`config.mk`:
```
export PLATFORM = ihp-sg13g2
export DESIGN_NAME = conv_layer_engine_flat
export DESIGN_NICKNAME = d
export VERILOG_FILES = /design/src/rtl/conv_pkg.sv /design/src/rtl/conv_layer_engine_if.sv /design/src/rtl/conv_mac.sv /design/src/rtl/conv_layer_engine.sv /design/src/flat_wrapper.sv
export SDC_FILE = /design/constraint.sdc
export NUM_CORES = 1
export LEC_CHECK = 0
export BUFFER_PORTS_ARGS = -buffer_cell sg13g2_buf_2
export CAP_MARGIN = 0
export CORE_ASPECT_RATIO = 0.8
export CORE_MARGIN = 25
export CORE_UTILIZATION = 59
export CTS_CLUSTER_SIZE = 5
export DETAILED_ROUTE_END_ITERATION = 10
export PLACE_DENSITY = 0.8
export SETUP_SLACK_MARGIN = 0.15
export SYNTH_ARGS = -nofsm -noshare
export SYNTH_HDL_FRONTEND = slang
export SYNTH_SLANG_ARGS = --single-unit
```
`constraint.sdc`:
```
create_clock -name clk -period 5.2 [get_ports clk]
set_clock_uncertainty 0.15 [all_clocks]
set_input_delay 0.78 -clock clk [delete_from_list [all_inputs] [get_ports clk]]
set_output_delay 0.78 -clock clk [all_outputs]
set_load 0.005 [all_outputs]
```
`src/rtl/conv_pkg.sv`:
```
// Shared FSM encoding and layout/address arithmetic for the convolution engine.
// Image is HWC, weights are [oc][ky][kx][ic], outputs are HWC.
package conv_pkg;

  typedef enum logic [2:0] {
    S_IDLE,
    S_BIAS,
    S_MAC,
    S_DRAIN,
    S_WRITE,
    S_DONE
  } state_t;

  // Signed image coordinate touched by a kernel tap; negative means top/left padding.
  function automatic int tap_coord(int o, int k, int stride, int pad);
    return o * stride + k - pad;
  endfunction

  function automatic logic in_image(int row, int col, int dim);
    return (row >= 0) && (row < dim) && (col >= 0) && (col < dim);
  endfunction

  function automatic logic [15:0] img_addr_of(int row, int col, int ch, int img_dim, int in_ch);
    return 16'((row * img_dim + col) * in_ch + ch);
  endfunction

  function automatic logic [15:0] w_addr_of(int oc, int ky, int kx, int ic, int kdim, int in_ch);
    return 16'(oc * kdim * kdim * in_ch + (ky * kdim + kx) * in_ch + ic);
  endfunction

  function automatic logic [15:0] out_addr_of(int orow, int ocol, int oc, int out_dim, int out_ch);
    return 16'((orow * out_dim + ocol) * out_ch + oc);
  endfunction

endpackage

```
`src/rtl/conv_layer_engine_if.sv`:
```
// Control handshake plus the three read ports and one write port of the engine.
// All memories sit outside; reads return data one cycle after the address.
interface conv_layer_engine_if;
  logic        start;
  logic        busy;
  logic        done;
  logic [15:0] img_addr;
  logic [7:0]  img_data;
  logic [15:0] w_addr;
  logic [7:0]  w_data;
  logic [7:0]  b_addr;
  logic [7:0]  b_data;
  logic        out_we;
  logic [15:0] out_addr;
  logic [7:0]  out_data;

  modport master (
    input  start, img_data, w_data, b_data,
    output busy, done, img_addr, w_addr, b_addr, out_we, out_addr, out_data
  );

  modport slave (
    output start, img_data, w_data, b_data,
    input  busy, done, img_addr, w_addr, b_addr, out_we, out_addr, out_data
  );
endinterface

```
`src/rtl/conv_mac.sv`:
```
// Masked multiply-accumulate one cycle behind the tap addresses, plus the
// bias/shift/saturate stage that produces the registered output byte.
module conv_mac #(
  parameter int BIAS_SHIFT   = 6,
  parameter int OUT_SHIFT    = 9,
  parameter int INPUT_SIGNED = 0,
  parameter int RELU         = 0,
  parameter int ACC_W        = 32
) (
  input  logic       clk,
  input  logic       reset_n,
  input  logic       clear,       // BIAS cycle
  input  logic       bias_issue,  // b_addr valid this cycle
  input  logic       tap_issue,   // tap address valid this cycle
  input  logic       tap_inb,     // that tap lies inside the image
  input  logic       finish,      // DRAIN cycle: last product arrives now
  input  logic [7:0] img_data,
  input  logic [7:0] w_data,
  input  logic [7:0] b_data,
  output logic [7:0] out_data
);

  localparam logic signed [ACC_W-1:0] SAT_HI = ACC_W'(127);
  localparam logic signed [ACC_W-1:0] SAT_LO = ACC_W'(-128);

  logic                    take_d, inb_d, bias_d;
  logic signed [7:0]       bias_q;
  logic signed [16:0]      w_x, img_x, prod;
  logic signed [ACC_W-1:0] acc, acc_next, bias_ext, sum, shifted;
  logic [7:0]              result;

  // NOTE: every variable gets a value on every path through always_comb, so no latch can be inferred.
  always_comb begin
    w_x      = 17'($signed(w_data));
    img_x    = (INPUT_SIGNED != 0) ? 17'($signed(img_data)) : 17'(img_data);
    prod     = w_x * img_x;
    acc_next = acc + ((take_d && inb_d) ? ACC_W'(prod) : '0);
    bias_ext = ACC_W'(bias_q) <<< BIAS_SHIFT;
    sum      = acc_next + bias_ext;
    shifted  = sum >>> OUT_SHIFT;
    if (shifted > SAT_HI)      result = 8'h7f;
    else if (shifted < SAT_LO) result = 8'h80;
    else                       result = shifted[7:0];
    if ((RELU != 0) && result[7]) result = 8'h00;
  end

  // NOTE: sequential state uses non-blocking assignments so every register samples pre-edge values.
  always_ff @(posedge clk or negedge reset_n) begin
    if (!reset_n) begin
      take_d   <= 1'b0;
      inb_d    <= 1'b0;
      bias_d   <= 1'b0;
      bias_q   <= '0;
      acc      <= '0;
      out_data <= '0;
    end else begin
      take_d <= tap_issue;
      inb_d  <= tap_inb;
      bias_d <= bias_issue;
      if (bias_d) bias_q <= b_data;
      if (clear) acc <= '0;
      else       acc <= acc_next;
      // The final tap is folded in here via acc_next, so the result is ready for WRITE.
      if (finish) out_data <= result;
    end
  end

endmodule

```
`src/rtl/conv_layer_engine.sv`:
```
// Whole-layer 2D convolution sequencer: walks outputs (orow, ocol, oc) and taps
// (ky, kx, ic), issuing registered addresses one tap per cycle into conv_mac.
module conv_layer_engine
  import conv_pkg::*;
#(
  parameter int IMG_DIM      = 32,
  parameter int IN_CH        = 3,
  parameter int OUT_CH       = 32,
  parameter int KERNEL_DIM   = 5,
  parameter int STRIDE       = 1,
  parameter int PADDING      = 2,
  parameter int BIAS_SHIFT   = 6,
  parameter int OUT_SHIFT    = 9,
  parameter int INPUT_SIGNED = 0,
  parameter int RELU         = 0,
  parameter int ACC_W        = 32
) (
  input logic                 clk,
  input logic                 reset_n,
  conv_layer_engine_if.master bus
);

  localparam int OUT_DIM = (IMG_DIM + 2 * PADDING - KERNEL_DIM) / STRIDE + 1;
  localparam int TAPS    = KERNEL_DIM * KERNEL_DIM * IN_CH;

  localparam logic [15:0] K_LAST   = 16'(KERNEL_DIM - 1);
  localparam logic [15:0] IC_LAST  = 16'(IN_CH - 1);
  localparam logic [15:0] OC_LAST  = 16'(OUT_CH - 1);
  localparam logic [15:0] OD_LAST  = 16'(OUT_DIM - 1);
  localparam logic [15:0] TAP_LAST = 16'(TAPS - 1);

  state_t      state;
  logic [15:0] orow, ocol, oc, oc_next;
  logic [15:0] ky, kx, ic;  // next tap to issue
  logic [15:0] mac_cnt;
  logic        inb_q, tap_inb, issue_now, last_out;
  int          tap_row, tap_col;

  always_comb begin
    tap_row   = tap_coord(int'(orow), int'(ky), STRIDE, PADDING);
    tap_col   = tap_coord(int'(ocol), int'(kx), STRIDE, PADDING);
    tap_inb   = in_image(tap_row, tap_col, IMG_DIM);
    issue_now = (state == S_BIAS) || ((state == S_MAC) && (mac_cnt != TAP_LAST));
    last_out  = (oc == OC_LAST) && (ocol == OD_LAST) && (orow == OD_LAST);
    oc_next   = (oc == OC_LAST) ? '0 : oc + 16'd1;
  end

  always_ff @(posedge clk or negedge reset_n) begin
    if (!reset_n) begin
      state        <= S_IDLE;
      orow         <= '0;
      ocol         <= '0;
      oc           <= '0;
      ky           <= '0;
      kx           <= '0;
      ic           <= '0;
      mac_cnt      <= '0;
      inb_q        <= 1'b0;
      bus.busy     <= 1'b0;
      bus.done     <= 1'b0;
      bus.img_addr <= '0;
      bus.w_addr   <= '0;
      bus.b_addr   <= '0;
      bus.out_we   <= 1'b0;
      bus.out_addr <= '0;
    end else begin
      case (state)
        S_IDLE: if (bus.start) begin
          state      <= S_BIAS;
          bus.busy   <= 1'b1;
          orow       <= '0;
          ocol       <= '0;
          oc         <= '0;
          ky         <= '0;
          kx         <= '0;
          ic         <= '0;
          bus.b_addr <= '0;
        end
        S_BIAS: begin
          state   <= S_MAC;
          mac_cnt <= '0;
        end
        S_MAC: begin
          if (mac_cnt == TAP_LAST) state <= S_DRAIN;
          else mac_cnt <= mac_cnt + 16'd1;
        end
        S_DRAIN: begin
          state        <= S_WRITE;
          bus.out_we   <= 1'b1;
          bus.out_addr <= out_addr_of(int'(orow), int'(ocol), int'(oc), OUT_DIM, OUT_CH);
        end
        S_WRITE: begin
          bus.out_we <= 1'b0;
          ky         <= '0;
          kx         <= '0;
          ic         <= '0;
          if (last_out) begin
            state    <= S_DONE;
            bus.done <= 1'b1;
            bus.busy <= 1'b0;
          end else begin
            state      <= S_BIAS;
            oc         <= oc_next;
            bus.b_addr <= oc_next[7:0];
            if (oc == OC_LAST) begin
              if (ocol == OD_LAST) begin
                ocol <= '0;
                orow <= orow + 16'd1;
              end else begin
                ocol <= ocol + 16'd1;
              end
            end
          end
        end
        S_DONE: begin
          bus.done <= 1'b0;
          state    <= S_IDLE;
        end
        default: state <= S_IDLE;
      endcase

      // Padding taps still occupy a cycle; their address is parked at 0 and the data masked.
      if (issue_now) begin
        inb_q        <= tap_inb;
        bus.img_addr <= tap_inb ? img_addr_of(tap_row, tap_col, int'(ic), IMG_DIM, IN_CH) : '0;
        bus.w_addr   <= w_addr_of(int'(oc), int'(ky), int'(kx), int'(ic), KERNEL_DIM, IN_CH);
        if (ic == IC_LAST) begin
          ic <= '0;
          if (kx == K_LAST) begin
            kx <= '0;
            ky <= ky + 16'd1;
          end else begin
            kx <= kx + 16'd1;
          end
        end else begin
          ic <= ic + 16'd1;
        end
      end
    end
  end

  conv_mac #(
    .BIAS_SHIFT  (BIAS_SHIFT),
    .OUT_SHIFT   (OUT_SHIFT),
    .INPUT_SIGNED(INPUT_SIGNED),
    .RELU        (RELU),
    .ACC_W       (ACC_W)
  ) u_mac (
    .clk       (clk),
    .reset_n   (reset_n),
    .clear     (state == S_BIAS),
    .bias_issue(state == S_BIAS),
    .tap_issue (state == S_MAC),
    .tap_inb   (inb_q),
    .finish    (state == S_DRAIN),
    .img_data  (bus.img_data),
    .w_data    (bus.w_data),
    .b_data    (bus.b_data),
    .out_data  (bus.out_data)
  );

endmodule
```
`src/flat_wrapper.sv`:
```
// flat-port wrapper written by rule: the top's interface ports become plain ports
module conv_layer_engine_flat import conv_pkg::*;
#(
  parameter int IMG_DIM      = 32,
  parameter int IN_CH        = 3,
  parameter int OUT_CH       = 32,
  parameter int KERNEL_DIM   = 5,
  parameter int STRIDE       = 1,
  parameter int PADDING      = 2,
  parameter int BIAS_SHIFT   = 6,
  parameter int OUT_SHIFT    = 9,
  parameter int INPUT_SIGNED = 0,
  parameter int RELU         = 0,
  parameter int ACC_W        = 32
)
  (clk, reset_n, bus_start, bus_img_data, bus_w_data, bus_b_data, bus_busy, bus_done, bus_img_addr, bus_w_addr, bus_b_addr, bus_out_we, bus_out_addr, bus_out_data);
  conv_layer_engine_if bus_i ();
  input logic clk;
  input logic reset_n;
  input wire logic [$bits(bus_i.start)-1:0] bus_start;
  input wire logic [$bits(bus_i.img_data)-1:0] bus_img_data;
  input wire logic [$bits(bus_i.w_data)-1:0] bus_w_data;
  input wire logic [$bits(bus_i.b_data)-1:0] bus_b_data;
  output wire logic [$bits(bus_i.busy)-1:0] bus_busy;
  output wire logic [$bits(bus_i.done)-1:0] bus_done;
  output wire logic [$bits(bus_i.img_addr)-1:0] bus_img_addr;
  output wire logic [$bits(bus_i.w_addr)-1:0] bus_w_addr;
  output wire logic [$bits(bus_i.b_addr)-1:0] bus_b_addr;
  output wire logic [$bits(bus_i.out_we)-1:0] bus_out_we;
  output wire logic [$bits(bus_i.out_addr)-1:0] bus_out_addr;
  output wire logic [$bits(bus_i.out_data)-1:0] bus_out_data;
  assign bus_i.start = bus_start;
  assign bus_i.img_data = bus_img_data;
  assign bus_i.w_data = bus_w_data;
  assign bus_i.b_data = bus_b_data;
  assign bus_busy = bus_i.busy;
  assign bus_done = bus_i.done;
  assign bus_img_addr = bus_i.img_addr;
  assign bus_w_addr = bus_i.w_addr;
  assign bus_b_addr = bus_i.b_addr;
  assign bus_out_we = bus_i.out_we;
  assign bus_out_addr = bus_i.out_addr;
  assign bus_out_data = bus_i.out_data;
  conv_layer_engine #(.IMG_DIM(IMG_DIM), .IN_CH(IN_CH), .OUT_CH(OUT_CH), .KERNEL_DIM(KERNEL_DIM), .STRIDE(STRIDE), .PADDING(PADDING), .BIAS_SHIFT(BIAS_SHIFT), .OUT_SHIFT(OUT_SHIFT), .INPUT_SIGNED(INPUT_SIGNED), .RELU(RELU), .ACC_W(ACC_W)) u_core (.clk(clk), .reset_n(reset_n), .bus(bus_i));
endmodule
```
`ihp-sg13g2_excerpts/config.mk`:
```
# From ihp-sg13g2/config.mk (excerpt)
# The design's config.mk overrides what is set with ?=.
export DONT_USE_CELLS += \
sg13g2_lgcp_1 \
sg13g2_sighold \
sg13g2_slgcp_1 \
sg13g2_dfrbp_2
export IO_PLACER_V ?= Metal2
export IO_PLACER_H ?= Metal3
export CORE_MARGIN ?= 17.5
export PLACE_DENSITY ?= 0.65
export MIN_ROUTING_LAYER    ?= Metal2
export MAX_ROUTING_LAYER    ?= Metal5
```
`ihp-sg13g2_excerpts/tech.lef`:
```
# From ihp-sg13g2/lef/sg13g2_tech.lef (excerpt)
LAYER Metal1
  TYPE ROUTING ;
  DIRECTION HORIZONTAL ;
  PITCH 0.42 ;
  WIDTH 0.16 ;
END Metal1
LAYER Metal2
  TYPE ROUTING ;
  DIRECTION VERTICAL ;
  PITCH 0.48 ;
  WIDTH 0.20 ;
END Metal2
LAYER Metal3
  TYPE ROUTING ;
  DIRECTION HORIZONTAL ;
  PITCH 0.42 ;
  WIDTH 0.20 ;
END Metal3
LAYER Metal4
  TYPE ROUTING ;
  DIRECTION VERTICAL ;
  PITCH 0.48 ;
  WIDTH 0.20 ;
END Metal4
LAYER Metal5
  TYPE ROUTING ;
  DIRECTION HORIZONTAL ;
  PITCH 0.42 ;
  WIDTH 0.20 ;
END Metal5
# From ihp-sg13g2/lef/sg13g2_stdcell.lef (excerpt)
SITE CoreSite
  CLASS CORE ;
  SIZE 0.48 BY 3.78 ;
END CoreSite
```
`ihp-sg13g2_excerpts/setRC.tcl`:
```
# From ihp-sg13g2/setRC.tcl (excerpt)
# Resistance in kohm and capacitance in pF, per um of wire. Final timing uses extracted values instead.
set_layer_rc -layer Metal2 -resistance 2.53519E-03 -capacitance 1.69121E-04
set_layer_rc -layer Metal3 -resistance 1.54329E-03 -capacitance 1.82832E-04
set_layer_rc -layer Metal4 -resistance 6.31424E-04 -capacitance 1.66454E-04
set_layer_rc -layer Metal5 -resistance 6.84051E-04 -capacitance 8.57431E-05
set_wire_rc -signal -resistance 2.07259E-03 -capacitance 1.73072E-04
set_wire_rc -clock -resistance 2.48603E-03 -capacitance 1.44812E-04
```
`ihp-sg13g2_excerpts/cells.lib`:
```
/* Parts of the Liberty data used for synthesis and timing (excerpt, values as in the source).
   Cells: for some kinds of gate, the type with the most instances after synthesis of the first run.
   Some cells of the worst setup path after synthesis of the first run are included. Some of that
   path's arcs have their delay table, with only the index points near the path's slews and loads.
   Of an arc's conditions, only those that set its delay on the path are kept. The other tables are
   samples, cut to their first index points. Other cells, attributes and tables are omitted. */
/* ihp-sg13g2/lib/sg13g2_stdcell_typ_1p20V_25C.lib */
library (sg13g2_stdcell_typ_1p20V_25C) {
  delay_model : table_lookup;
  capacitive_load_unit (1,pf);
  leakage_power_unit : "1pW";
  time_unit : "1ns";
  voltage_unit : "1V";
  nom_temperature : 25;
  nom_voltage : 1.2;
  operating_conditions (sg13g2_stdcell_typ_1p20V_25C) {
    process : 1;
    temperature : 25;
    voltage : 1.2;
  }
  power_lut_template (POWER_7x7ds1) {
    variable_1 : input_transition_time;
    variable_2 : total_output_net_capacitance;
  }
  lu_table_template (TIMING_DELAY_7x7ds1) {
    variable_1 : input_net_transition;
    variable_2 : total_output_net_capacitance;
  }
  cell (sg13g2_a22oi_1) {
    area : 10.8486;
    pin (Y) {
      direction : "output";
      function : "!((A1*A2)+(B1*B2))";
      max_capacitance : 0.3;
      timing () {
        related_pin : "B2";
        timing_sense : negative_unate;
        timing_type : combinational;
        when : "(A1 * !A2)";
        cell_rise (TIMING_DELAY_7x7ds1) {
          index_1 ("0.0186, 0.0966, 0.174");
          index_2 ("0.001, 0.0234");
          values ( \
            "0.0488768, 0.181292", \
            "0.0767183, 0.216653", \
            "0.0944001, 0.250369" \
          );
        }
      }
    }
    pin (A1) {
      direction : "input";
      capacitance : 0.00310361;
      rise_capacitance : 0.00308057;
      fall_capacitance : 0.00312665;
    }
    pin (A2) {
      direction : "input";
      capacitance : 0.00309569;
      rise_capacitance : 0.00314706;
      fall_capacitance : 0.00304433;
    }
    pin (B1) {
      direction : "input";
      capacitance : 0.00303787;
      rise_capacitance : 0.00317505;
      fall_capacitance : 0.0029007;
    }
    pin (B2) {
      direction : "input";
      capacitance : 0.00301539;
      rise_capacitance : 0.00307879;
      fall_capacitance : 0.002952;
    }
  }
  cell (sg13g2_buf_1) {
    area : 7.2576;
    cell_leakage_power : 110.317;
    pin (X) {
      direction : "output";
      function : "A";
      max_capacitance : 0.3;
    }
    pin (A) {
      direction : "input";
      capacitance : 0.00226339;
      rise_capacitance : 0.00229273;
      fall_capacitance : 0.00223405;
    }
  }
  cell (sg13g2_buf_8) {
    area : 23.5872;
    pin (X) {
      direction : "output";
      function : "A";
      max_capacitance : 2.4;
      timing () {
        related_pin : "A";
        timing_sense : positive_unate;
        timing_type : combinational;
        cell_fall (TIMING_DELAY_7x7ds1) {
          index_1 ("0.0186, 0.0966");
          index_2 ("0.001, 0.1872");
          values ( \
            "0.0630408, 0.128584", \
            "0.100198, 0.166951" \
          );
        }
      }
    }
    pin (A) {
      direction : "input";
      capacitance : 0.00856578;
      rise_capacitance : 0.00870885;
      fall_capacitance : 0.00842272;
    }
  }
  cell (sg13g2_nand2_1) {
    area : 7.2576;
    cell_leakage_power : 81.2456;
    pin (Y) {
      direction : "output";
      function : "!(A*B)";
      max_capacitance : 0.3;
    }
    pin (A) {
      direction : "input";
      capacitance : 0.00288593;
      rise_capacitance : 0.00292764;
      fall_capacitance : 0.00284422;
    }
    pin (B) {
      direction : "input";
      capacitance : 0.00297812;
      rise_capacitance : 0.00309603;
      fall_capacitance : 0.0028602;
    }
  }
  cell (sg13g2_nand3b_1) {
    area : 12.7008;
    pin (Y) {
      direction : "output";
      function : "!(!A_N*B*C)";
      max_capacitance : 0.3;
      timing () {
        related_pin : "B";
        timing_sense : negative_unate;
        timing_type : combinational;
        cell_fall (TIMING_DELAY_7x7ds1) {
          index_1 ("0.0186, 0.0966");
          index_2 ("0.001, 0.0234");
          values ( \
            "0.0562315, 0.19242", \
            "0.0810279, 0.225939" \
          );
        }
      }
    }
    pin (A_N) {
      direction : "input";
      capacitance : 0.00222256;
      rise_capacitance : 0.00225252;
      fall_capacitance : 0.00219259;
    }
    pin (B) {
      direction : "input";
      capacitance : 0.00297309;
      rise_capacitance : 0.00307879;
      fall_capacitance : 0.00286738;
    }
    pin (C) {
      direction : "input";
      capacitance : 0.00298984;
      rise_capacitance : 0.00311115;
      fall_capacitance : 0.00286853;
    }
  }
  cell (sg13g2_nor2_1) {
    area : 7.2576;
    cell_leakage_power : 82.9235;
    pin (Y) {
      direction : "output";
      function : "!(A+B)";
      max_capacitance : 0.3;
      timing () {
        related_pin : "A";
        timing_sense : negative_unate;
        timing_type : combinational;
        cell_fall (TIMING_DELAY_7x7ds1) {
          index_1 ("0.0186, 0.0966, 0.174");
          index_2 ("0.001, 0.0234, 0.039");
          values ( \
            "0.025147, 0.0766595, 0.111257", \
            "0.0514367, 0.123247, 0.160424", \
            "0.0665129, 0.158645, 0.202051" \
          );
        }
      }
    }
    pin (A) {
      direction : "input";
      capacitance : 0.00304068;
      rise_capacitance : 0.00301218;
      fall_capacitance : 0.00306918;
    }
    pin (B) {
      direction : "input";
      capacitance : 0.00291906;
      rise_capacitance : 0.00299277;
      fall_capacitance : 0.00284534;
    }
  }
  cell (sg13g2_o21ai_1) {
    area : 9.072;
    cell_leakage_power : 126.64;
    pin (Y) {
      direction : "output";
      function : "!((A1+A2)*B1)";
      max_capacitance : 0.3;
      internal_power () {
        related_pin : "B1";
        rise_power (POWER_7x7ds1) {
          index_1 ("0.0186, 0.0966");
          index_2 ("0.001, 0.0234");
          values ( \
            "0.00172614, 0.00224959", \
            "0.00156982, 0.00200902" \
          );
        }
      }
    }
    pin (A1) {
      direction : "input";
      capacitance : 0.00337155;
      rise_capacitance : 0.00346418;
      fall_capacitance : 0.00327892;
    }
    pin (A2) {
      direction : "input";
      capacitance : 0.0033406;
      rise_capacitance : 0.00352754;
      fall_capacitance : 0.00315366;
    }
    pin (B1) {
      direction : "input";
      capacitance : 0.00320963;
      rise_capacitance : 0.00329962;
      fall_capacitance : 0.00311964;
    }
  }
  cell (sg13g2_xnor2_1) {
    area : 14.5152;
    cell_leakage_power : 194.767;
    pin (Y) {
      direction : "output";
      function : "!(A^B)";
      max_capacitance : 0.3;
      internal_power () {
        related_pin : "B";
        rise_power (POWER_7x7ds1) {
          index_1 ("0.0186, 0.0966, 0.174");
          index_2 ("0.001, 0.0234");
          values ( \
            "0.00795466, 0.0079216", \
            "0.00761747, 0.00777512", \
            "0.00762305, 0.00778906" \
          );
        }
      }
    }
    pin (A) {
      direction : "input";
      capacitance : 0.00562179;
      rise_capacitance : 0.00565498;
      fall_capacitance : 0.0055886;
    }
    pin (B) {
      direction : "input";
      capacitance : 0.00508831;
      rise_capacitance : 0.00510961;
      fall_capacitance : 0.00506701;
    }
  }
}
```
# Use of the excerpt's cells after synthesis of the first run
[synth_cell_usage]
columns = ["cell_type", "count", "total_area_um2"]
rows = [
  ["xnor2_1", 457, 6633.4],
  ["nand2_1", 412, 2990.1],
  ["nor2_1", 412, 2990.1],
  ["buf_1", 411, 2982.9],
  ["o21ai_1", 367, 3329.4],
  ["a22oi_1", 74, 802.8],
  ["nand3b_1", 28, 355.6],
  ["buf_8", 19, 448.2],
  ["types not in the excerpt (32)", 1879, 28475.2],
  ["all cells", 4059, 49007.8],
]

# Cell delays on the worst setup path before layout of the first run
# No wires, ideal clock.
[synth_path_start]
kind = "in2reg"
port_arrival_ns = 0.7800
[synth_path_arcs]
columns = ["cell_type", "pins", "edge_in_out", "in_slew_ns", "output_load_pF", "cell_delay_ns"]
rows = [
  ["buf_8", "A->X", "rise->rise", 0.0000, 0.0208, 0.0546],
  ["buf_8", "A->X", "rise->rise", 0.0230, 0.0401, 0.0733],
  ["buf_8", "A->X", "rise->rise", 0.0334, 0.0310, 0.0748],
  ["nand3b_1", "B->Y", "rise->fall", 0.0295, 0.0062, 0.0914],
  ["a22oi_1", "A2->Y", "fall->rise", 0.0786, 0.0052, 0.1097],
  ["xor2_1", "B->X", "rise->rise", 0.0860, 0.0074, 0.1392],
  ["nor2b_1", "B_N->Y", "rise->rise", 0.0963, 0.0116, 0.1675],
  ["nor2_1", "A->Y", "rise->fall", 0.1203, 0.0032, 0.0636],
  ["o21ai_1", "A2->Y", "fall->rise", 0.0401, 0.0083, 0.1186],
  ["a221oi_1", "B2->Y", "rise->fall", 0.1207, 0.0026, 0.0938],
  ["buf_2", "A->X", "fall->fall", 0.0681, 0.0107, 0.0973],
  ["nor2_1", "B->Y", "fall->rise", 0.0313, 0.0111, 0.1001],
  ["(+13 left out)", "-", "-", "-", "-", "-"],
  ["mux2_1", "S->X", "rise->fall", 0.0411, 0.0051, 0.1602],
  ["xnor2_1", "B->Y", "fall->fall", 0.0416, 0.0036, 0.0918],
  ["buf_4", "A->X", "fall->fall", 0.0454, 0.0314, 0.0965],
  ["nor4_2", "C->Y", "fall->rise", 0.0392, 0.0169, 0.1935],
  ["nand4_1", "B->Y", "rise->fall", 0.2022, 0.0060, 0.1653],
  ["o21ai_1", "A2->Y", "fall->rise", 0.1231, 0.0103, 0.1653],
  ["xnor2_1", "B->Y", "rise->fall", 0.1477, 0.0058, 0.1030],
  ["nor4_2", "A->Y", "fall->rise", 0.0704, 0.0062, 0.1592],
  ["a21oi_2", "A2->Y", "rise->fall", 0.1220, 0.0084, 0.0926],
  ["buf_8", "A->X", "fall->fall", 0.0560, 0.0155, 0.0860],
  ["nand2b_1", "A_N->Y", "fall->fall", 0.0227, 0.0030, 0.0727],
  ["a22oi_1", "B2->Y", "fall->rise", 0.0380, 0.0014, 0.0583],
]
[synth_capture]
arrival_ns = 4.7556
required_ns = 4.9231
path_slack_ns = 0.1676

==> impl_metrics.tcl, run 1 <==
set metrics [dict create \
    status "finished clean" \
    pwr-share-clk_pct 24.8 \
    critPathMaxFanout 8 \
    multiInputGateArea_um2 33100 \
    synthCells 4059 \
    metal2_length_mm 49.5 \
    route.metal4.wl_mm 5.82 \
    gp_congestion 0.529 \
    start_util_pct 60.2 \
    cp.arrival_ns 4.97 \
    core_um2 81400 \
    grt_pass1_vias 26585 \
    io_pins 94 \
    grt_overflow 0 \
    vdd_drop_max_uv 5250 \
    total_power_mw 9.05 \
    p_int_mw 5.88 \
    syn_nets 4086 \
    cts_tree "built" \
    grt.total_usage_pct 11.5 \
    seq_power_share_pct 29.6 \
    dieHeight_um 308 \
    fin_crit_sh_pct 95.7 \
    min_period_ns 4.98 \
    hpwl_mm 83.1 \
    num_vias 27880 \
    switchingPower_mw 3.16 \
    cts_htree_levels 3 \
    drv_cap 0 \
    worst-setup-path-type "input pin to flop" \
    drt-pass1-iter-count 5 \
    tightestPinTransition_ns 0.523 \
    wl_metal3_mm 50.2 \
    clkTransAtPathRegs_ns 0.02 \
    fp-row-count 67 \
    drtIter0Drc 2183 \
    grt_antenna_before_repair 0 \
    syn_avg_cell_area_um2 12.1 \
    die_w_um 372 \
    synthToLayoutAreaGrowth_pct 8.85 \
    vias_per_cell 6.49 \
    dp_cells 4129 \
    synth-seq-cells 218 \
    end_kind "flop" \
    worstSetupStartpointType "input pin" \
    syn-cell-area_um2 49000 \
    power_density_nw_per_um2 170 \
    tap-cell-count 0 \
    portBuffers 93 \
    max_freq_ghz 0.201 \
    fillers 4216 \
    wl_per_cell_um 24.6 \
    drv_fanout 0 \
    grt_max_degree 9 \
    seqCellArea_um2 10700 \
    drive_above_1_share_pct 7.49 \
    synth_flop_cell "dfrbpq_1" \
    clockBufferDepth 3 \
    root_buffer "buf_16" \
    ant_nets 0 \
    nNetsFinal 4321 \
    setup_viol 0 \
    p_leak_nw 2080 \
    cp.required_ns 5.20 \
    power.share.switching_pct 35.0 \
    finalHoldViolCount 0 \
    drt_wl_total_mm 106 \
    grt_pass1_wl_mm 164 \
    rsz0062_at_grt "yes" \
    hold_class "flop to flop" \
    die-area_um2 115000 \
    yosysWarnings 1 \
    clock-sinks 218 \
    fin_cells 4297 \
    maxSlewHeadroom_pct 79.1 \
    crit_path_max_incr_delay_ns 0.20 \
    synthDistinctLibCells 40 \
    yosysSeqAreaShare_pct 21.8 \
    p_comb_share_pct 45.6 \
    crit_slowest_cell "nor3_2" \
    drv_slew 0 \
    clock_latency_ns 0.28 \
    cts_made_buffers 53 \
    diodes 0 \
    post-route-drc-count 0 \
]
-- final timing paths --
kind,depth (start not counted),startpoint,endpoint,slack (ns)
setup / recovery,35,bus_w_data[3],u_core.u_mac.out_data[4],0.22
hold / removal,0,u_core.inb_q,u_core.u_mac.inb_d,0.1
setup reg to reg,25,u_core.bus.b_addr[0],u_core.bus.w_addr[15],0.31
hold reg to reg,0,u_core.inb_q,u_core.u_mac.inb_d,0.1
max in group asynchronous,6,reset_n,u_core.bus.w_addr[13],3.08
min in group asynchronous,1,reset_n,u_core.bus.out_addr[7],0.62
-- area by class of cell --
| type | instances | area share (%) |
|---|---|---|
| Timing Repair Buffer | 711 | 11.6 |
| Inverter | 156 | 1.60 |
| Sequential cell | 218 | 20.0 |
| Clock inverter | 1 | 0.0136 |
| Clock buffer | 57 | 4.85 |
| Multi-Input combinational cell | 3154 | 62.0 |
-- synthesized netlist by cell type (60+ instances only) --
| cell | n | area [um2] |
|---|---|---|
| a21o_1 | 96 | 1220 |
| a21oi_1 | 220 | 2000 |
| a221oi_1 | 94 | 1360 |
| a22oi_1 | 74 | 803 |
| and2_1 | 110 | 998 |
| buf_1 | 411 | 2980 |
| buf_2 | 65 | 590 |
| dfrbpq_1 | 218 | 10700 |
| inv_1 | 155 | 844 |
| mux2_1 | 60 | 1090 |
| nand2_1 | 412 | 2990 |
| nand2b_1 | 91 | 826 |
| nand3_1 | 155 | 1410 |
| nor2_1 | 412 | 2990 |
| nor3_1 | 96 | 871 |
| o21ai_1 | 367 | 3330 |
| xnor2_1 | 457 | 6630 |
| xor2_1 | 141 | 2050 |
-- routing by layer --
| metal | up-vias | share of wire, % | track usage, % |
|---|---|---|---|
| Metal5 | - | 0.28 | 0.0626 |
| Metal4 | 33 | 5.5 | 0.234 |
| Metal3 | 1003 | 47 | 20.2 |
| Metal2 | 12738 | 47 | 25.9 |
| Metal1 | 14106 | - | - |
-- critical path: cells and delay by family --
family                 cells  cell delay, ns
AND/OR/NAND/NOR           10            1.22
buffers and inverters     10            0.94
AO/OA/AOI/OAI              9            1.19
XOR/XNOR                   6            0.86
-- flip-flops by register name, indices dropped and copies added, names as in the netlist, 3 cells and up --
name and flops:
u_core.bus.w_addr 16, u_core.mac_cnt 16, u_core.ky 16, u_core.orow 16, u_core.bus.b_addr 7, u_core.bus.out_addr 16
u_core.u_mac.bias_q 8, u_core.bus.img_addr 16, u_core.u_mac.acc 32, u_core.oc 9, u_core.ocol 16, u_core.ic 16
u_core.kx 16, u_core.state 3, u_core.u_mac.out_data 8
-- repair_timing --
| action | 4_1_cts | 5_1_grt |
|---|---|---|
| setup buffers | 1 | 109 |
| hold buffers | 0 | 0 |
| setup endpoints to repair | 7 | 22 |
| gates resized for setup | 0 | 99 |
| pin swaps | 2 | 128 |
-- through the flow --
stage	utilization [%]	TNS, ns	worst slack [ns]	hold WS [ns]	instance area [um2]
global placement	60.5	-0.0217	-0.00568	0.0930	49300
global route	65.5	-0.586	-0.113	0.130	53300
floorplan	-	0	0.168	0.0430	49000
detailed placement	60.5	-1.13	-0.175	0.0823	49300
finish	65.5	0	0.225	0.0968	53300
CTS	63.7	0	0.162	0.131	51900
-- power groups by stage --
stage / clock [mW] / combinational [mW] / sequential, mW
5_1_grt: 2.32 / 4.56 / 2.69
3_5_place_dp: 0 / 3.90 / 2.69
6_report: 2.25 / 4.13 / 2.67
3_3_place_gp: 0 / 3.80 / 2.68
2_1_floorplan: 0 / 3.10 / 2.62
4_1_cts: 2.24 / 3.93 / 2.67
-- layout by cell type, fill, tap and decap left out, drive strengths merged, types with 49 or more instances in the layout --
cell type	n
a21o	96
a21oi	229
a221oi	94
a22oi	74
and2	110
buf	768
dfrbpq	218
inv	157
mux2	60
nand2	420
nand2b	92
nand3	155
nand4	56
nor2	415
nor2b	52
nor3	99
nor4	49
o21ai	367
or2	52
xnor2	457
xor2	141
-- kinds of logic (layout without fill, tap and decap cells) --
| logic type | after synthesis | after routing | synth area share [%] |
|---|---|---|---|
| buf+inv | 687 | 925 | 11.2 |
| simple gates | 1635 | 1635 | 29.0 |
| compound gates | 860 | 860 | 18.0 |
| mux | 61 | 61 | 2.30 |
| flops | 218 | 218 | 21.8 |
| xor+xnor | 598 | 598 | 17.7 |
Note: power is estimated with default switching activity, not from simulation.
==> run 2, diff against run 1 <==
--- a/config.mk
+++ b/config.mk
@@ -9,10 +9,11 @@
 export CAP_MARGIN = 0
 export CORE_ASPECT_RATIO = 0.8
 export CORE_MARGIN = 25
-export CORE_UTILIZATION = 59
+export CORE_UTILIZATION = 60
+export CTS_BUF_LIST = sg13g2_buf_8
 export CTS_CLUSTER_SIZE = 5
 export DETAILED_ROUTE_END_ITERATION = 10
-export PLACE_DENSITY = 0.8
+export PLACE_DENSITY = 0.81
 export SETUP_SLACK_MARGIN = 0.15
 export SYNTH_ARGS = -nofsm -noshare
 export SYNTH_HDL_FRONTEND = slang
==> constraint.sdc (replaced) <==
create_clock -name clk -period 5.2 [get_ports clk]
set_clock_uncertainty 0.15 [all_clocks]
set_input_delay 0.26 -clock clk [delete_from_list [all_inputs] [get_ports clk]]
set_output_delay 0.26 -clock clk [all_outputs]
set_load 0.005 [all_outputs]
==> run 2 against run 1 <==
Effect of this change: via count shrank 3.3%; critical endpoint is now u_core.u_mac.out_data[1]; total power shrank 13%; setup slack gained 0.063 ns; largest cell class unchanged.
==> impl_metrics.tcl, run 2 (synthesis gave the netlist of run 1 again) <==
set metrics [dict create \
    grt_max_degree 9 \
    status "finished clean" \
    crit_path_max_incr_delay_ns 0.31 \
    portBuffers 93 \
    final_common_cell "xnor2_1" \
    cts_tree "built" \
    vdd_drop_max_uv 5000 \
    worstSetupStartpointType "input pin" \
    die-area_um2 113000 \
    grt_antenna_before_repair 0 \
    drt_wl_total_mm 101 \
    worst-setup-path-type "input pin to flop" \
    setup_viol 0 \
    largest_register_ffs 32 \
    synthToLayoutAreaGrowth_pct 1.22 \
    nNetsFinal 4087 \
    seq_power_share_pct 34.0 \
    root_buffer "buf_8" \
    vias_per_cell 6.63 \
    dieHeight_um 306 \
    drt-pass1-iter-count 5 \
    switchingPower_mw 2.95 \
    end_kind "flop" \
    tap-cell-count 0 \
    drive_above_1_share_pct 5.91 \
    hpwl_mm 80.5 \
    top_register "u_core.u_mac.acc" \
    max_freq_ghz 0.204 \
    fin_crit_sh_pct 94.5 \
    cp.arrival_ns 4.95 \
    ant_nets 0 \
    min_period_ns 4.91 \
    grt.total_usage_pct 11.2 \
    power_density_nw_per_um2 159 \
    maxSlewHeadroom_pct 74.8 \
    p_leak_nw 2150 \
    fp-row-count 67 \
    cts_htree_levels 3 \
    num_vias 26950 \
    grt_overflow 0 \
    io_pins 94 \
    pwr-share-clk_pct 17.0 \
    hold_class "flop to flop" \
    grt_pass1_wl_mm 159 \
    dp_slack_ns 0.0114 \
    tightestPinTransition_ns 0.633 \
    final.setup.worst_slack_ns 0.288 \
    die_w_um 370 \
    p_comb_share_pct 49.1 \
    clock-sinks 218 \
    drv_fanout 0 \
    drv_slew 0 \
    wl_per_cell_um 24.8 \
    clkTransAtPathRegs_ns 0.03 \
    drv_cap 0 \
    fin_hold_ws_ns 0.0819 \
    post-route-drc-count 0 \
    clockBufferDepth 3 \
    clock_latency_ns 0.32 \
    grt_pass1_vias 25852 \
    drtIter0Drc 1751 \
    gp_congestion 0.526 \
    diodes 0 \
    final_cell_mix "457 x xnor2_1, 410 x nor2_1, 409 x nand2_1" \
    cp.required_ns 5.23 \
    core_um2 80700 \
    critPathMaxFanout 8 \
    cts_made_buffers 53 \
    crit_slowest_cell "o21ai_1" \
    finalHoldViolCount 0 \
    start_util_pct 60.7 \
    rsz0062_at_grt "no" \
    power.share.switching_pct 37.5 \
    cp_common_cell "xnor2_1" \
    setup_tns_ns 0 \
    p_int_mw 4.93 \
]
run 2: repair_timing:
| action | CTS | global route |
|---|---|---|
| hold buffers | 8 | 0 |
| setup buffers | 0 | 95 |
| gates resized for setup | 0 | 21 |
| hold endpoints to repair | 8 | 0 |
| setup endpoints to repair | 0 | 23 |
run 2: worst paths after layout:
check | startpoint | end | slack (ns) | cells after the start
min | u_core.inb_q | u_core.u_mac.inb_d | 0.08 | 0
max in group asynchronous | reset_n | u_core.u_mac.bias_d | 3.56 | 6
max | bus_w_data[3] | u_core.u_mac.out_data[1] | 0.29 | 32
min reg2reg | u_core.inb_q | u_core.u_mac.inb_d | 0.08 | 0
min in group asynchronous | reset_n | u_core.ic[7] | 0.10 | 1
max reg2reg | u_core.ky[1] | u_core.bus.w_addr[15] | 0.40 | 27
run 2: metrics by stage:
step                power (mW)  std cells  util [%]  area (um2)
CTS                       7.74       3968      60.4       48800
global placement          6.32       3902      58.6       47300
floorplan                 5.71       4059         -       49000
detailed placement        6.41       3902      58.6       47300
finish                    7.89       4063      61.5       49600
global route              8.40       4063      61.5       49600
run 2: cell type report:
| type | instances | area, um2 |
|---|---|---|
| Multi-Input combinational cell | 3154 | 32900 |
| Clock buffer | 57 | 1340 |
| Fill cell | 4495 | 31100 |
| Sequential cell | 218 | 10700 |
| Timing Repair Buffer | 477 | 3810 |
| Inverter | 156 | 855 |
| Clock inverter | 1 | 7.26 |
run 2: power groups by stage:
stage / combinational [mW] / clock, mW / sequential, mW
2_1_floorplan: 3.10 / 0 / 2.62
3_3_place_gp: 3.63 / 0 / 2.69
3_5_place_dp: 3.71 / 0 / 2.70
4_1_cts: 3.73 / 1.34 / 2.68
5_1_grt: 4.30 / 1.41 / 2.70
6_report: 3.87 / 1.34 / 2.68
run 2: per-layer routing:
| metal | up-vias | global-route usage [%] | routed length [um] |
|---|---|---|---|
| Metal5 | - | 0.0781 | 532 |
| Metal4 | 53 | 0.0898 | 5040 |
| Metal3 | 947 | 20.1 | 48600 |
| Metal2 | 12311 | 25.1 | 46600 |
| Metal1 | 13639 | - | - |
run 2: worst max-delay path: cells and delay by family:
kind | cells | cell delay [ns]
compound gates | 10 | 1.70
simple gates | 9 | 1.14
xor+xnor | 7 | 1.07
buf+inv | 6 | 0.78
==> run 3, diff against run 2 <==
--- a/config.mk
+++ b/config.mk
@@ -5,11 +5,12 @@
 export SDC_FILE = /design/constraint.sdc
 export NUM_CORES = 1
 export LEC_CHECK = 0
+export ABC_AREA = 1
 export BUFFER_PORTS_ARGS = -buffer_cell sg13g2_buf_2
 export CAP_MARGIN = 0
 export CORE_ASPECT_RATIO = 0.8
 export CORE_MARGIN = 25
-export CORE_UTILIZATION = 60
+export CORE_UTILIZATION = 59
 export CTS_BUF_LIST = sg13g2_buf_8
 export CTS_CLUSTER_SIZE = 5
 export DETAILED_ROUTE_END_ITERATION = 10
==> run 3 against run 2 <==
Effect of this change: the run now ends with setup timing unresolved; sequential power increased by 5%; combinational power up 23%; via count is 23% lower; clock power hardly changed; global-route usage shrank 0.62 points; setup slack lost 0.40 ns; die area shrank 16%; sequential share of layout area rose by 4.1 points; flip-flop and latch count unchanged; non-clock buffer count shrank 163; critical endpoint is now u_core.u_mac.acc[23]; highest routed layer unchanged.
==> impl_metrics.tcl, run 3 <==
set metrics [dict create \
    setup_tns_ns -0.115 \
    final.setup.worst_slack_ns -0.115 \
    grt_pass1_vias 19772 \
    yosysSeqAreaShare_pct 27.4 \
    finalHoldViolCount 0 \
    clockBufferDepth 3 \
    synth_flop_cell "dfrbpq_1" \
    multiInputGateArea_um2 24700 \
    metal2_length_mm 39.6 \
    final_common_cell "nand2_1" \
    syn-cell-area_um2 38900 \
    power_density_nw_per_um2 213 \
    rr_startpoint "u_core.u_mac.take_d" \
    largest_register_ffs 32 \
    drt-pass1-iter-count 5 \
    drt_wl_total_mm 80.0 \
    fin_crit_sh_pct 102 \
    post-route-drc-count 0 \
    status "finished, violations left" \
    diodes 0 \
    dp_cells 3326 \
    min_period_ns 5.31 \
    cts_htree_levels 3 \
    hpwl_mm 64.0 \
    crit_path_max_incr_delay_ns 0.23 \
    cts_made_buffers 53 \
    portBuffers 93 \
    crit_start "bus_w_data[3]" \
    seqCellArea_um2 10700 \
    crit_end "u_core.u_mac.acc[23]" \
    synthToLayoutAreaGrowth_pct 7.19 \
    route.metal4.wl_mm 4.01 \
    start_util_pct 59.9 \
    critPathMaxFanout 8 \
    clkTransAtPathRegs_ns 0.03 \
    worst-setup-path-type "input pin to flop" \
    yosysWarnings 1 \
    drv_fanout 0 \
    core_um2 65000 \
    synthCells 3304 \
    r2r_end "u_core.u_mac.acc[23]" \
    grt_antenna_before_repair 0 \
    cp_common_cell "buf_1" \
    io_pins 94 \
    setup_viol 1 \
    final_cell_mix "548 x nand2_1, 394 x nor2_1, 382 x inv_1" \
    grt_overflow 0 \
    crit_slowest_cell "o21ai_1" \
    synth-seq-cells 218 \
    fin_hold_ws_ns 0.0596 \
    rrSetupSlack_ns -0.01 \
    gp_congestion 0.558 \
    tap-cell-count 0 \
    nNetsFinal 3532 \
    vias_per_cell 5.95 \
    die-area_um2 94300 \
    worstSetupStartpointType "input pin" \
    hold_class "flop to flop" \
    die_w_um 337 \
    dieHeight_um 280 \
    fillers 3472 \
    yosysTopAreaCellShare_pct 27.4 \
    wl_per_cell_um 22.8 \
    failed_checks "setup timing" \
    drv_slew 0 \
    maxSlewHeadroom_pct 73.5 \
    root_buffer "buf_8" \
    tightestPinTransition_ns 0.666 \
    cts_tree "built" \
    cp.required_ns 5.22 \
    grt_max_degree 9 \
    vdd_drop_max_uv 35900 \
    grt.total_usage_pct 10.6 \
    fp-row-count 60 \
    fin_cells 3508 \
    synth_top_cell_by_area "dfrbpq_1" \
    p_leak_nw 1660 \
    rsz0062_at_grt "yes" \
    dp_slack_ns -0.148 \
    grt_pass1_wl_mm 123 \
    wl_metal3_mm 36.4 \
    netlist_top_cells_area "dfrbpq_1 27%, xnor2_1 13%, nand2_1 11%" \
    synthTopCellsByCount "573 x nand2_1, 399 x nor2_1, 386 x inv_1" \
    drv_cap 0 \
    highest_layer "Metal5" \
    end_kind "flop" \
    syn_nets 3331 \
    clock_latency_ns 0.30 \
    cp.arrival_ns 5.34 \
    yosys.cell_count.top_type "nand2_1" \
    worst-r2r-cell-count 50 \
    num_vias 20873 \
    max_freq_ghz 0.188 \
    ant_nets 0 \
    drtIter0Drc 1202 \
    drive_above_1_share_pct 9.49 \
    clock-sinks 218 \
    top_register "u_core.u_mac.acc" \
    synthDistinctLibCells 36 \
    syn_avg_cell_area_um2 11.8 \
]
run 3: timing repair:
action,in CTS,in global routing
endpoints found under the setup margin,0,10
setup buffers,0,116
gates resized for setup,0,73
hold endpoints to repair,8,0
hold buffers,8,0
run 3: layer usage:
metal | vias to the layer above | GRT usage [%]
Metal1 | 10853 | -
Metal2 | 9300 | 24.8
Metal3 | 710 | 18.1
Metal4 | 10 | 0.123
Metal5 | - | 0
run 3: kinds of logic after synthesis:
family,share of synthesized area (%)
AO/OA/AOI/OAI,9.54
XOR/XNOR,19.3
buffers and inverters,9.46
flip-flops,27.4
multiplexers,0.140
AND/OR/NAND/NOR,34.1
run 3: stage by stage:
step	utilization (%)	area (um2)	power (mW)
floorplan	-	38900	6.49
global placement	60.0	39000	7.23
detailed placement	60.0	39000	7.41
CTS	62.2	40400	8.74
global route	64.2	41700	9.51
finish	64.2	41700	8.90
run 3: cell type report:
| type | count | share of cell area, % |
|---|---|---|
| clock buffer | 57 | 3.22 |
| clock inverter | 1 | 0.0174 |
| inverter | 396 | 5.24 |
| multi-input combinational | 2522 | 59.3 |
| sequential | 218 | 25.6 |
| timing repair buffer | 314 | 6.67 |
run 3: worst min path at each step:
stage	endpoint	from	depth (start not counted)
2_1_floorplan	u_core.u_mac.inb_d	u_core.inb_q	0
3_3_place_gp	u_core.u_mac.inb_d	u_core.inb_q	0
3_5_place_dp	u_core.u_mac.inb_d	u_core.inb_q	0
4_1_cts	u_core.u_mac.inb_d	u_core.inb_q	0
5_1_grt	u_core.u_mac.inb_d	u_core.inb_q	0
6_report	u_core.u_mac.inb_d	u_core.inb_q	0
run 3: worst max-delay path, delay by kind of cell:
kind	cells	cell delay (ns)
XOR/XNOR	1	0.20
buffers and inverters	22	1.61
AND/OR/NAND/NOR	28	2.22
AO/OA/AOI/OAI	6	0.99
run 3: power by group:
part / switching (mW) / total (mW) / internal, mW
logic: 2.79 / 4.77 / 1.98
registers: 0.148 / 2.81 / 2.66
clock network: 0.523 / 1.33 / 0.803
